--- config.mk ---
export PLATFORM = ihp-sg13g2
export DESIGN_NAME = fetch_stage
export DESIGN_NICKNAME = d
export VERILOG_FILES = /design/src/rtl/fetch_stage.sv
export SDC_FILE = /design/constraint.sdc
export NUM_CORES = 1
export LEC_CHECK = 0
export ABC_AREA = 1
export BUFFER_PORTS_ARGS = -buffer_cell sg13g2_buf_2
export CORE_UTILIZATION = 49
export CTS_BUF_LIST = sg13g2_buf_4 sg13g2_buf_8
export CTS_CLUSTER_DIAMETER = 200
export CTS_CLUSTER_SIZE = 4
export DETAILED_ROUTE_END_ITERATION = 6
export GPL_TIMING_DRIVEN = 0
export PLACE_DENSITY = 0.9
export SLEW_MARGIN = 20
export SYNTH_ARGS = -nofsm -noshare
export SYNTH_HDL_FRONTEND = slang
export SYNTH_SLANG_ARGS = --single-unit
--- constraint.sdc ---
create_clock -name clk -period 2 [get_ports clk]
set_input_delay 0.3 -clock clk [delete_from_list [all_inputs] [get_ports clk]]
set_output_delay 0.3 -clock clk [all_outputs]
set_load 0.01 [all_outputs]
--- src/rtl/fetch_stage.sv ---
// fetch_stage: instruction-fetch stage of the 16-bit 5-stage pipelined CPU.
//
// Owns the PC register, the PC+step incrementer, the PC-source mux and the
// IF/ID pipeline register. A small BOOT/RUN/HALT state machine inserts a
// single bubble after reset and freezes fetch once a halt opcode is captured.
//
// Ports:
//   clk           rising-edge clock
//   reset         synchronous, active-high reset
//   stall         hold PC and IF/ID (hazard unit)
//   flush         squash the instruction being fetched (ID stage)
//   pc_src        1 = next PC comes from branch_target
//   branch_target redirect address; bit 0 is forced to zero
//   imem_rdata    instruction word, combinational from imem_addr
//   imem_addr     instruction-memory address (= pc_out)
//   pc_out        current PC register
//   pc_plus2      pc_out + PC_STEP, modulo 2^16
//   next_pc       PC-source mux output (value PC takes on the next edge)
//   ifid_out      {PC+step of captured instruction, instruction}
//   ifid_valid    1 = ifid_out holds a real instruction
//   halted        1 = fetch is frozen in HALT
//
// Control handshake: stall, flush and pc_src are level signals sampled on
// each rising edge; pc_src and flush both take priority over stall, and all
// three are ignored in BOOT and HALT. Only reset leaves HALT.
module fetch_stage #(
  parameter logic [15:0] RESET_PC  = 16'h0000,
  parameter logic [15:0] NOP_WORD  = 16'h0000,
  parameter logic [15:0] HALT_WORD = 16'hFFFF,
  parameter logic [15:0] PC_STEP   = 16'd2
) (
  input  logic        clk,
  input  logic        reset,
  input  logic        stall,
  input  logic        flush,
  input  logic        pc_src,
  input  logic [15:0] branch_target,
  input  logic [15:0] imem_rdata,
  output logic [15:0] imem_addr,
  output logic [15:0] pc_out,
  output logic [15:0] pc_plus2,
  output logic [15:0] next_pc,
  output logic [31:0] ifid_out,
  output logic        ifid_valid,
  output logic        halted
);

  typedef enum logic [1:0] {
    ST_BOOT = 2'd0,
    ST_RUN  = 2'd1,
    ST_HALT = 2'd2
  } state_t;

  state_t      state_q, state_d;
  logic [15:0] pc_q, pc_d;
  logic [31:0] ifid_q, ifid_d;
  logic        ifid_valid_q, ifid_valid_d;

  logic [15:0] pc_inc;
  logic [15:0] redirect_pc;
  logic        halt_fetch;

  always_comb begin
    // Natural 16-bit wrap: 16'hFFFE + 2 = 16'h0000.
    pc_inc      = pc_q + PC_STEP;
    redirect_pc = {branch_target[15:1], 1'b0};
    // A halt word only counts on a clean, committed fetch; with flush or
    // pc_src it is on the wrong path and the redirect wins.
    halt_fetch  = (state_q == ST_RUN) && (imem_rdata == HALT_WORD) &&
                  !stall && !flush && !pc_src;

    state_d      = state_q;
    pc_d         = pc_q;
    ifid_d       = ifid_q;
    ifid_valid_d = ifid_valid_q;

    case (state_q)
      ST_BOOT: begin
        ifid_d       = {16'h0000, NOP_WORD};
        ifid_valid_d = 1'b0;
        state_d      = ST_RUN;
      end
      ST_RUN: begin
        if (pc_src) begin
          pc_d = redirect_pc;
        end else if (!stall && !halt_fetch) begin
          pc_d = pc_inc;
        end

        if (flush) begin
          ifid_d       = {pc_inc, NOP_WORD};
          ifid_valid_d = 1'b0;
        end else if (!stall) begin
          ifid_d       = {pc_inc, imem_rdata};
          ifid_valid_d = 1'b1;
        end

        if (halt_fetch) begin
          state_d = ST_HALT;
        end
      end
      ST_HALT: begin
        ifid_d       = {pc_inc, NOP_WORD};
        ifid_valid_d = 1'b0;
      end
      default: begin
        state_d = ST_BOOT;
      end
    endcase
  end

  always_ff @(posedge clk) begin
    if (reset) begin
      state_q      <= ST_BOOT;
      pc_q         <= RESET_PC;
      ifid_q       <= {16'h0000, NOP_WORD};
      ifid_valid_q <= 1'b0;
    end else begin
      state_q      <= state_d;
      pc_q         <= pc_d;
      ifid_q       <= ifid_d;
      ifid_valid_q <= ifid_valid_d;
    end
  end

  assign pc_out     = pc_q;
  assign imem_addr  = pc_q;
  assign pc_plus2   = pc_inc;
  assign next_pc    = pc_d;
  assign ifid_out   = ifid_q;
  assign ifid_valid = ifid_valid_q;
  assign halted     = (state_q == ST_HALT);

endmodule

Word-level counts from Yosys, hierarchy flattened --
Cells that the tools add are included.
Operators by class: add/sub/neg operators 1, eq/ne operators 5, mux-type cells 11, bitwise logic cells 1, reductions and logical operators 16
Operator list (count):
- 32-bit case mux with 3 select lines | 1
- 32-bit 2-to-1 mux | 2
- 16-bit 2-to-1 mux | 3
- 16-bit by 2-bit adder with 16-bit output (second input constant) | 1
- 16-bit == test (second input constant) | 1
- 2-bit case mux with 3 select lines | 1
- 2-bit AND reduction | 3
- 1-bit logical AND | 5
- 1-bit logical NOT | 4
- 3-bit inequality test (second input constant) | 1
- 3-bit nonzero test | 1
- 2-bit by 1-bit == test with 1-bit output (second input constant) | 1
- 2-bit == test (second input constant) | 1
- 2-bit logical NOT | 1
- 1-bit 2-to-1 mux | 2
- 2-bit 2-to-1 mux | 1
- 2-bit inequality test (second input constant) | 1
- 1-bit case mux with 2 select lines | 1
- 2-bit nonzero test | 1
- 2-bit OR reduction | 1
- 1-bit inverter | 1
Storage, ports and cells: register bits after elaboration 51, input bits 37, output and inout port bits 98

Depth between registers and ports, before layout --
Gate-level depths: netlist of the first run.
word-level depth 10, depth in mapped cells 12, depth with buffers taken out 11

Worst setup path before layout of the first run --
Ideal clock, no wire load.
path kind reg-to-output, start register pc_q[1], in the netlist imem_addr[1], end output port next_pc[14], arrival time 1506 ps, setup slack 194 ps, stages on the path, launching flop included 10, buffers on the path 0, cells stage by stage dfrbpq_1 > nand2_2 > nor3_2 > nand4_1 > nor3_2 > nand3_1 > nor3_2 > xor2_1 > nand2_2 > nand2_1
Between the ends: longest elaborated chain between the ends 4
RTL lines:
- start, declared | RTL line 55 | logic [15:0] pc_q, pc_d;
- start signal, assigned | RTL line 120 | pc_q <= pc_d;
- 16-bit by 2-bit adder with 16-bit output | RTL line 65 | pc_inc = pc_q + PC_STEP;
- named net pc_plus2[14] | RTL line 41 | output logic [15:0] pc_plus2,
- 16-bit 2-to-1 mux | RTL line 86 | end else if (!stall && !halt_fetch) begin
- 16-bit 2-to-1 mux | RTL line 84 | if (pc_src) begin
- 16-bit 2-to-1 mux | RTL line 77 | case (state_q)
- end, declared | RTL line 42 | output logic [15:0] next_pc,
The timed path passes the listed nets, and every way through them passes these cells.

Worst setup path after layout of the first run --
start register pc_q[1], in the netlist imem_addr[1], end output port pc_plus2[15]
Between the ends: longest elaborated chain between the ends 1
RTL lines (RTL line):
- 16-bit by 2-bit adder with 16-bit output | 65
- end, declared | 41
No other way between the ends.

==> flow_metrics.py, run 1 <==
metrics = {
    "status": {
        "status": "finished with violations",
        "failed_checks": "negative setup slack",
    },
    "clocking": {
        "htreeDepth": 3,
        "cts_sinks": 51,
        "path_clk_slew_ns": 0.05,
        "cts_buffer_depth": 2,
        "clkLatencyLatePin_ns": 0.23,
        "root_buffer": "buf_4",
        "cts_buffers": 9,
        "cts_tree": "built",
    },
    "timing": {
        "layout_setup_ws_ns": -0.00718,
        "setup-violations-final": 2,
        "rsz0062_at_grt": "true",
        "fmax_mhz": 498,
        "period_needed_ns": 2.01,
        "hold_viol": 0,
        "drv_slew": 0,
        "worst_slew_pin_slew_ns": 0.315,
        "drv_fanout": 0,
        "slew_headroom_pct": 87.4,
        "fin_worst_skew_ns": 0.00252,
        "fin_crit_sh_pct": 100,
    },
    "placement": {
        "place.gp.congestion": 0.564,
        "numPortBuffers": 132,
        "placed_cell_area_um2": 6260,
        "dp_slack_ns": -0.309,
        "dp_hpwl_um": 10500,
    },
    "worst_setup_path": {
        "critPathSlowestCell": "dfrbpq_2",
        "worstPathRequired_ns": 1.70,
        "crit_path_cell_trace": "nand2_2 -> nor3_2 -> nand4_1 -> buf_2 -> nor3_2 -> nand3_1 -> buf_4 -> nor3_2 -> nand3_1 -> buf_2 -> nand2_2 -> inv_2 -> buf_8",
        "reg2reg_to": "ifid_out[30]$_SDFFE_PP0P_",
        "crit_arrival_ns": 1.71,
        "critPathMostFrequentCell": "nor3_2",
        "end_kind": "primary output",
        "slowest_delay_ns": 0.20,
        "criticalPathCategory": "flop to primary output",
        "cp_max_fo": 4,
        "r2r_slack_ns": 0.15,
        "crit_path_start": "imem_addr[1]$_SDFF_PP0_",
        "rr_startpoint": "imem_addr[1]$_SDFF_PP0_",
        "start_kind": "flop",
        "r2r.worst_path.cells": 16,
    },
    "drt": {
        "dr.pass1.iters": 4,
        "dr_total_vias": 2833,
        "wl_metal4_um": 675,
        "vias_per_cell": 5.25,
        "dr_wl_metal3_um": 5220,
        "initialDrtViolationCount": 250,
        "wl_metal2_um": 7390,
        "wl_per_cell_um": 24.6,
        "drc_errors": 0,
        "ant_nets": 0,
        "wl_um": 13300,
    },
    "global_routing": {
        "grtUsageTotal_pct": 10.1,
        "grt_pass1_vias": 2749,
        "top_usage_layer": "Metal2",
        "grt_max_degree": 9,
        "grt_overflow": 0,
        "grt_pass1_wl_um": 19300,
        "use_metal2_pct": 27.9,
        "use_metal3_pct": 14.1,
        "antenna_found_initial": 0,
        "use_metal4_pct": 0,
    },
    "die": {
        "num_rows": 25,
        "core-area_um2": 9120,
        "start_util_pct": 50.5,
        "die_area_um2": 17400,
        "die_h_um": 132,
        "die_x_um": 132,
        "io_pins": 135,
        "nWellTaps": 0,
    },
    "yosys": {
        "netlist_area_um2": 4610,
        "yosysSeqAreaShare_pct": 54.2,
        "synth_top_cell_area_share_pct": 54.2,
        "synth_cell_types": 22,
        "ys_top_cells_by_area": "dfrbpq_1 54%, nand2_1 10%, a22oi_1 7.8%, a21oi_1 6.1%, buf_1 4.7%",
        "postSynthCellCount": 299,
        "synth_seq_cells": 51,
        "ys.warnings.count": 1,
        "synthFlopType": "dfrbpq_1",
        "syn_avg_cell_area_um2": 15.4,
        "yosysTopAreaCell": "dfrbpq_1",
    },
    "worst_hold_path": {
        "min_from": "imem_rdata[2]",
        "whs_path_depth": 3,
        "min_path_type": "input port to flop",
        "hold_end": "ifid_out[2]$_SDFFE_PP0P_",
    },
    "power": {
        "switching_share_pct": 18.2,
        "sequentialPowerShare_pct": 69.1,
        "p_int_w": 0.00169,
        "p_sw_w": 0.000376,
        "combPwrFrac_pct": 12.0,
        "peakVddDrop_v": 0.00642,
        "p_per_area_nw_per_um2": 304,
        "p_clk_share_pct": 18.9,
        "p_leak_nw": 184,
    },
    "layout": {
        "final_common_cell": "buf_2",
        "final_cell_mix": "135 x buf_2, 68 x buf_1, 58 x nand2_1",
        "drive_gt1_share_pct": 32.6,
        "fin_nets": 574,
        "final_area_um2": 6790,
        "area_delta_synth_final_pct": 47.2,
        "antenna_cells": 0,
    },
    "run": {
        "max-cap-violations": 0,
    },
}
registers in the layout, summed over array words and instances (netlist names):
| register | flops |
|---|---|
| ifid_out | 32 |
| ifid_valid | 1 |
| state_q | 2 |
| imem_addr | 16 |
per-layer routing:
layer / part of all wire [%] / vias to the layer above
Metal1: - / 1457
Metal2: 56 / 1285
Metal3: 39 / 91
Metal4: 5.1 / 0
Metal5: 0 / -
synthesized netlist by cell type, types with 2 or more instances:
master and count:
nand4_1 2, xnor2_1 5, nor2_1 28, nor3_2 3, nor3_1 2, a21oi_1 31
a21oi_2 2, nand3_1 8, buf_1 30, nand2_1 65, a22oi_1 33, xor2_1 4
o21ai_1 5, inv_1 19, nand2_2 2, dfrbpq_1 51, nor2b_1 4
power by group through the flow:
stage | combinational (W) | sequential [W] | clock [W]
finish | 0.000248 | 0.00143 | 0.000391
global route | 0.000273 | 0.00143 | 0.000437
CTS | 0.000232 | 0.00143 | 0.000401
detailed placement | 0.000222 | 0.00145 | 0
global placement | 0.000208 | 0.00144 | 0
floorplan | 0.0000974 | 0.00145 | 0
worst max path at each step:
stage | endpoint | cells past startpoint
final | pc_plus2[15] | 13
after floorplan | next_pc[14] | 9
after global routing | pc_plus2[15] | 13
after CTS | next_pc[15] | 13
after global placement | next_pc[2] | 11
after detailed placement | next_pc[1] | 13
final cells by class:
cell class              instances  area [um^2]
plain buffers                  31          241
fillers                       430         2330
inverters                      19          109
tie cells                      51          370
clock buffers                   9          131
flip-flops and latches         51         2510
repair buffers                177         1580
multi-input cells             197         1820
clock inverters                 5         27.2
worst max-delay path, delay by kind of cell (launching register included):
kind,cells,cell delay (ns)
DFF,1,0.20
and+or+nand+nor,8,0.83
buffers and inverters,5,0.44
what timing repair did:
action	CTS	global route
gates cloned	0	0
endpoints found under the setup margin	28	19
pin swaps	7	19
setup buffers	19	15
resized for setup	14	15
hold buffers	0	0
per-stage QoR:
stage | instances | util, % | total power, W | hold WS, ns | TNS, ns
2_1_floorplan | 349 | - | 0.00155 | 0.292 | 0
3_3_place_gp | 481 | 67.7 | 0.00165 | 0.290 | -0.953
3_5_place_dp | 494 | 68.7 | 0.00167 | 0.293 | -3.03
4_1_cts | 527 | 72.6 | 0.00206 | 0.255 | 0
5_1_grt | 540 | 74.4 | 0.00214 | 0.244 | -0.420
6_report | 540 | 74.4 | 0.00206 | 0.269 | -0.0129
kinds of logic (layout without fill, tap and decap cells):
kind of cell | after synthesis | count (layout) | synth area share, %
AOI/OAI and AO/OA | 71 | 71 | 15.5
xor gates and xnor gates | 9 | 9 | 2.84
buffers and inverters | 50 | 241 | 7.17
DFF | 51 | 51 | 54.2
other | 1 | 51 | 0.158
and+or+nand+nor | 117 | 117 | 20.1
No activity file was read; power rests on OpenSTA's default activity.
==> run 2, diff against run 1 <==
- CORE_UTILIZATION: 49 -> 35
- CTS_BUF_LIST: sg13g2_buf_4 sg13g2_buf_8 -> sg13g2_buf_16
- PLACE_DENSITY: 0.9 -> 0.69
- REMOVE_ABC_BUFFERS: not set -> 1
==> run 2 against run 1 <==
Critical endpoint is now next_pc[10]; clock power up 150%; routed wire length down 0.53%; register-to-register slack about the same; largest cell class unchanged; clock-buffer cell count unchanged; final area up 3.3%; critical path depth down 1; clock skew about the same; maximum frequency up 8.8%; largest power group unchanged; sequential share of layout area down 1.2 points; worst setup slack better by 0.16 ns; power up 28%; the flow now finishes without violations.
==> flow_metrics.py, run 2 (synthesis gave the netlist of run 1 again) <==
metrics = {
    "worst_setup_path": {
        "critPathSlowestCell": "dfrbpq_2",
        "crit_arrival_ns": 1.54,
        "start_kind": "flop",
        "crit_path_cell_trace": "nand2_2 -> nor3_2 -> nand4_1 -> nor3_2 -> buf_1 -> buf_1 -> buf_1 -> buf_1 -> xor2_1 -> nand2_1 -> nand2_1 -> buf_2",
        "criticalPathCategory": "flop to primary output",
        "slowest_delay_ns": 0.19,
        "end_kind": "primary output",
        "cp_max_fo": 3,
        "worstPathRequired_ns": 1.70,
        "critPathMostFrequentCell": "buf_1",
    },
    "power": {
        "p_per_area_nw_per_um2": 376,
        "peakVddDrop_v": 0.00470,
        "p_leak_nw": 384,
    },
    "global_routing": {
        "grtUsageTotal_pct": 7.78,
        "grt_pass1_vias": 2827,
        "antenna_found_initial": 0,
        "grt_max_degree": 9,
        "grt_pass1_wl_um": 19200,
        "grt_overflow": 0,
    },
    "die": {
        "core-area_um2": 12500,
        "nWellTaps": 0,
        "die_area_um2": 22400,
        "die_h_um": 150,
        "io_pins": 135,
        "die_x_um": 150,
        "start_util_pct": 36.8,
        "num_rows": 29,
    },
    "layout": {
        "drive_gt1_share_pct": 32.6,
        "antenna_cells": 0,
        "area_delta_synth_final_pct": 52.2,
        "final_cell_mix": "135 x buf_2, 61 x buf_1, 56 x nand2_1",
        "fin_nets": 567,
        "stdcell_count": 533,
        "largest_reg_flops": 32,
        "final_common_cell": "buf_2",
    },
    "worst_hold_path": {
        "min_path_type": "flop to flop",
    },
    "timing": {
        "fmax_mhz": 542,
        "fin_worst_skew_ns": 0.00265,
        "slew_headroom_pct": 91.4,
        "drv_fanout": 0,
        "period_needed_ns": 1.84,
        "drv_slew": 0,
        "rsz0062_at_grt": "true",
        "hold_viol": 0,
        "whs_ns": 0.302,
        "fin_crit_sh_pct": 92.2,
        "worst_slew_pin_slew_ns": 0.215,
        "setup-violations-final": 0,
    },
    "drt": {
        "dr_total_vias": 2673,
        "wl_per_cell_um": 24.8,
        "ant_nets": 0,
        "initialDrtViolationCount": 95,
        "dr.pass1.iters": 4,
        "drc_errors": 0,
        "wl_um": 13200,
        "vias_per_cell": 5.02,
    },
    "status": {
        "status": "finished, final reports clean",
    },
    "clocking": {
        "cts_tree": "built",
        "postCtsHoldBufs": 0,
        "htreeDepth": 3,
        "root_buffer": "buf_16",
        "cts_sinks": 51,
        "clkLatencyLatePin_ns": 0.16,
        "path_clk_slew_ns": 0.02,
        "cts_buffers": 9,
        "cts_buffer_depth": 2,
    },
    "placement": {
        "dp_hpwl_um": 10400,
        "dp.cells": 476,
        "numPortBuffers": 133,
        "place.gp.congestion": 0.597,
    },
    "run": {
        "max-cap-violations": 0,
    },
}
[run 2: cell count changes in the layout (fill, tap and decap cells not counted), sizes merged]
cell / delta
buf: -7
[run 2: power by group]
group          internal [W]  total [W]  switching [W]
registers           0.00142    0.00144      0.0000160
logic             0.0000991   0.000236       0.000137
clock network      0.000661   0.000968       0.000306
total               0.00218    0.00264       0.000459
[run 2: final cells by class]
| type | count | area, um^2 |
|---|---|---|
| tie cells | 51 | 370 |
| clock buffers | 9 | 408 |
| clock inverters | 5 | 27.2 |
| repair buffers | 201 | 1770 |
| multi-input cells | 197 | 1830 |
| fillers | 730 | 5510 |
| inverters | 19 | 103 |
| flip-flops and latches | 51 | 2510 |
[run 2: metal layers]
metal / global-route usage [%] / vias up / part of all wire, % / wire (um)
Metal1: - / 1442 / - / -
Metal2: 17.6 / 1193 / 48 / 6390
Metal3: 13.9 / 38 / 50 / 6590
Metal4: 0 / 0 / 1.8 / 238
Metal5: 0 / - / 0 / 0
[run 2: path summary, 6_finish.rpt]
check                           slack, ns                      start                   endpoint  cells past startpoint
worst max-delay path                 0.16    imem_addr[2]$_SDFF_PP0_                next_pc[10]                     12
worst min-delay path                 0.30  ifid_out[31]$_SDFFE_PP0P_  ifid_out[31]$_SDFFE_PP0P_                      2
worst max register to register       0.16    imem_addr[2]$_SDFF_PP0_   imem_addr[14]$_SDFF_PP0_                     15
worst min register to register       0.30  ifid_out[31]$_SDFFE_PP0P_  ifid_out[31]$_SDFFE_PP0P_                      2
[run 2: timing repair]
item,4_1_cts,5_1_grt
hold endpoints to repair,0,0
endpoints found under the setup margin,16,21
resized for setup,8,20
pin swaps,7,14
setup buffers,23,22
[run 2: metrics by stage]
stage | util, % | setup TNS (ns) | power, W | setup WS [ns] | cell area (um^2)
2_1_floorplan | - | 0 | 0.00153 | 0.164 | 4740
3_3_place_gp | 47.5 | -8.82 | 0.00165 | -0.325 | 5950
3_5_place_dp | 49.0 | -0.888 | 0.00166 | -0.108 | 6130
4_1_cts | 54.0 | 0 | 0.00265 | 0.00549 | 6760
5_1_grt | 56.0 | -0.159 | 0.00273 | -0.0409 | 7010
6_report | 56.0 | 0 | 0.00264 | 0.156 | 7010
[run 2: worst max-delay path: cells and delay by family, from the launching register on]
family,cells,cell delay (ns)
simple gates,6,0.62
buf+inv,5,0.42
flops,1,0.19
xor+xnor,1,0.15
==> run 3, diff against run 2 <==
- CORE_MARGIN: not set -> 35
==> run 3 against run 2 <==
Power increased by 0.20%; global-route usage decreased by 1.8 points; critical path type unchanged; sequential power about the same; routed wire length increased by 17%; highest routed layer unchanged.
==> flow_metrics.py, run 3 (synthesis gave the netlist of run 1 again) <==
metrics = {
    "drt": {
        "vias_per_cell": 5.09,
        "wl_metal4_um": 138,
        "dr_total_vias": 2690,
        "wl_um": 15500,
        "wl_metal2_um": 7230,
        "dr.pass1.iters": 4,
        "initialDrtViolationCount": 95,
        "drc_errors": 0,
        "dr_wl_metal3_um": 8080,
        "ant_nets": 0,
        "wl_per_cell_um": 29.3,
    },
    "worst_setup_path": {
        "worstPathRequired_ns": 1.70,
        "start_kind": "flop",
        "criticalPathCategory": "flop to primary output",
        "crit_arrival_ns": 1.61,
        "crit_path_cell_trace": "inv_1 -> nor3_2 -> nand4_1 -> nor3_2 -> nand3_1 -> nor3_2 -> nand3_1 -> nand3_1 -> nand2_1 -> buf_2",
        "cp_max_fo": 4,
        "slowest_delay_ns": 0.21,
        "end_kind": "primary output",
        "critPathSlowestCell": "nor3_2",
        "reg2reg_to": "ifid_out[31]$_SDFFE_PP0P_",
        "r2r.worst_path.cells": 14,
        "r2r_slack_ns": 0.20,
        "rr_startpoint": "imem_addr[4]$_SDFF_PP0_",
    },
    "timing": {
        "drv_slew": 0,
        "slew_headroom_pct": 91.7,
        "fin_crit_sh_pct": 95.5,
        "hold_viol": 0,
        "setup-violations-final": 0,
        "fin_worst_skew_ns": 0.00311,
        "layout_setup_ws_ns": 0.0908,
        "worst_slew_pin_slew_ns": 0.208,
        "drv_fanout": 0,
        "rsz0062_at_grt": "true",
        "fmax_mhz": 524,
        "period_needed_ns": 1.91,
    },
    "global_routing": {
        "grt_pass1_wl_um": 21800,
        "antenna_found_initial": 0,
        "grt_overflow": 0,
        "grt_max_degree": 9,
        "grtUsageTotal_pct": 5.96,
        "grt_pass1_vias": 2806,
    },
    "die": {
        "core-area_um2": 12500,
        "io_pins": 135,
        "die_area_um2": 34100,
        "start_util_pct": 36.8,
        "die_x_um": 185,
        "nWellTaps": 0,
        "num_rows": 29,
        "die_h_um": 185,
    },
    "clocking": {
        "cts_tree": "built",
        "path_clk_slew_ns": 0.02,
        "cts_buffer_depth": 2,
        "cts_sinks": 51,
        "htreeDepth": 3,
        "clkLatencyLatePin_ns": 0.16,
        "root_buffer": "buf_16",
        "cts_buffers": 9,
        "postCtsHoldBufs": 0,
    },
    "layout": {
        "fin_nets": 562,
        "area_delta_synth_final_pct": 50.2,
        "final_cell_mix": "133 x buf_2, 62 x nand2_1, 59 x buf_1",
        "largest_reg_flops": 32,
        "antenna_cells": 0,
        "fin_util_pct": 55.3,
        "drive_gt1_share_pct": 31.1,
        "final_common_cell": "buf_2",
    },
    "placement": {
        "numPortBuffers": 133,
        "place.gp.congestion": 0.614,
        "dp_hpwl_um": 12900,
        "dp_slack_ns": -0.169,
    },
    "run": {
        "max-cap-violations": 0,
    },
    "power": {
        "peakVddDrop_v": 0.00573,
        "p_per_area_nw_per_um2": 382,
        "p_leak_nw": 385,
    },
    "worst_hold_path": {
        "hold_end": "ifid_out[19]$_SDFFE_PP0P_",
        "whs_path_depth": 2,
        "min_path_type": "flop to flop",
        "min_from": "ifid_out[19]$_SDFFE_PP0P_",
    },
    "status": {
        "status": "finished, final reports clean",
    },
}
[run 3: cell count changes in the layout (fill, tap and decap cells not counted), sizes merged]
cell	previous run	this run
buf	210	205
[run 3: through the flow]
| step | power, W | hold slack, ns | cells | cell area (um^2) | setup TNS [ns] |
|---|---|---|---|---|---|
| after floorplan | 0.00153 | 0.291 | 318 | 4740 | 0 |
| after global placement | 0.00166 | 0.292 | 451 | 5950 | -10.91 |
| after detailed placement | 0.00167 | 0.297 | 476 | 6130 | -1.08 |
| after CTS | 0.00266 | 0.306 | 509 | 6750 | 0 |
| after global routing | 0.00272 | 0.324 | 528 | 6920 | -0.103 |
| final | 0.00264 | 0.305 | 528 | 6920 | 0 |
[run 3: where the power goes]
part	total [W]	internal [W]	switching (W)
logic	0.000238	0.0000959	0.000142
clock network	0.000972	0.000661	0.000310
registers	0.00144	0.00142	0.0000158
total	0.00264	0.00218	0.000468
[run 3: what timing repair did]
action / in CTS / in global routing
hold endpoints to repair: 0 / 0
pin swaps: 9 / 11
gates resized for setup: 11 / 6
setup endpoints to repair: 19 / 20
setup buffers: 19 / 19
[run 3: critical path: cells and delay by family, from the launching register on]
family / cells / cell delay (ns)
DFF: 1 / 0.19
buffers and inverters: 2 / 0.13
and+or+nand+nor: 8 / 1.15
[run 3: final cells by class]
class,instances,area (um^2)
Clock buffer,9,408
Sequential cell,51,2510
Clock inverter,5,27.2
Multi-Input combinational cell,197,1810
Tie cell,51,370
Fill cell,742,5600
Timing Repair Buffer,196,1700
Inverter,19,103
[run 3: worst max-delay path by stage]
stage                     cells past startpoint                    start  slack [ns]     endpoint
after global routing                         10  imem_addr[2]$_SDFF_PP0_       -0.04  next_pc[15]
final                                        10  imem_addr[4]$_SDFF_PP0_        0.09  next_pc[15]
after floorplan                               9  imem_addr[1]$_SDFF_PP0_        0.16  next_pc[14]
after global placement                       10                    stall       -0.38  next_pc[14]
after CTS                                    11  imem_addr[1]$_SDFF_PP0_       0.002  next_pc[13]
after detailed placement                     10  imem_addr[1]$_SDFF_PP0_       -0.17  next_pc[14]
[run 3: layer usage]
metal	vias to the layer above	share of wire [%]	track usage [%]
Metal2	1212	47	12.7
Metal1	1439	-	-
Metal5	-	0	0
Metal4	0	0.89	0
Metal3	39	52	11.2
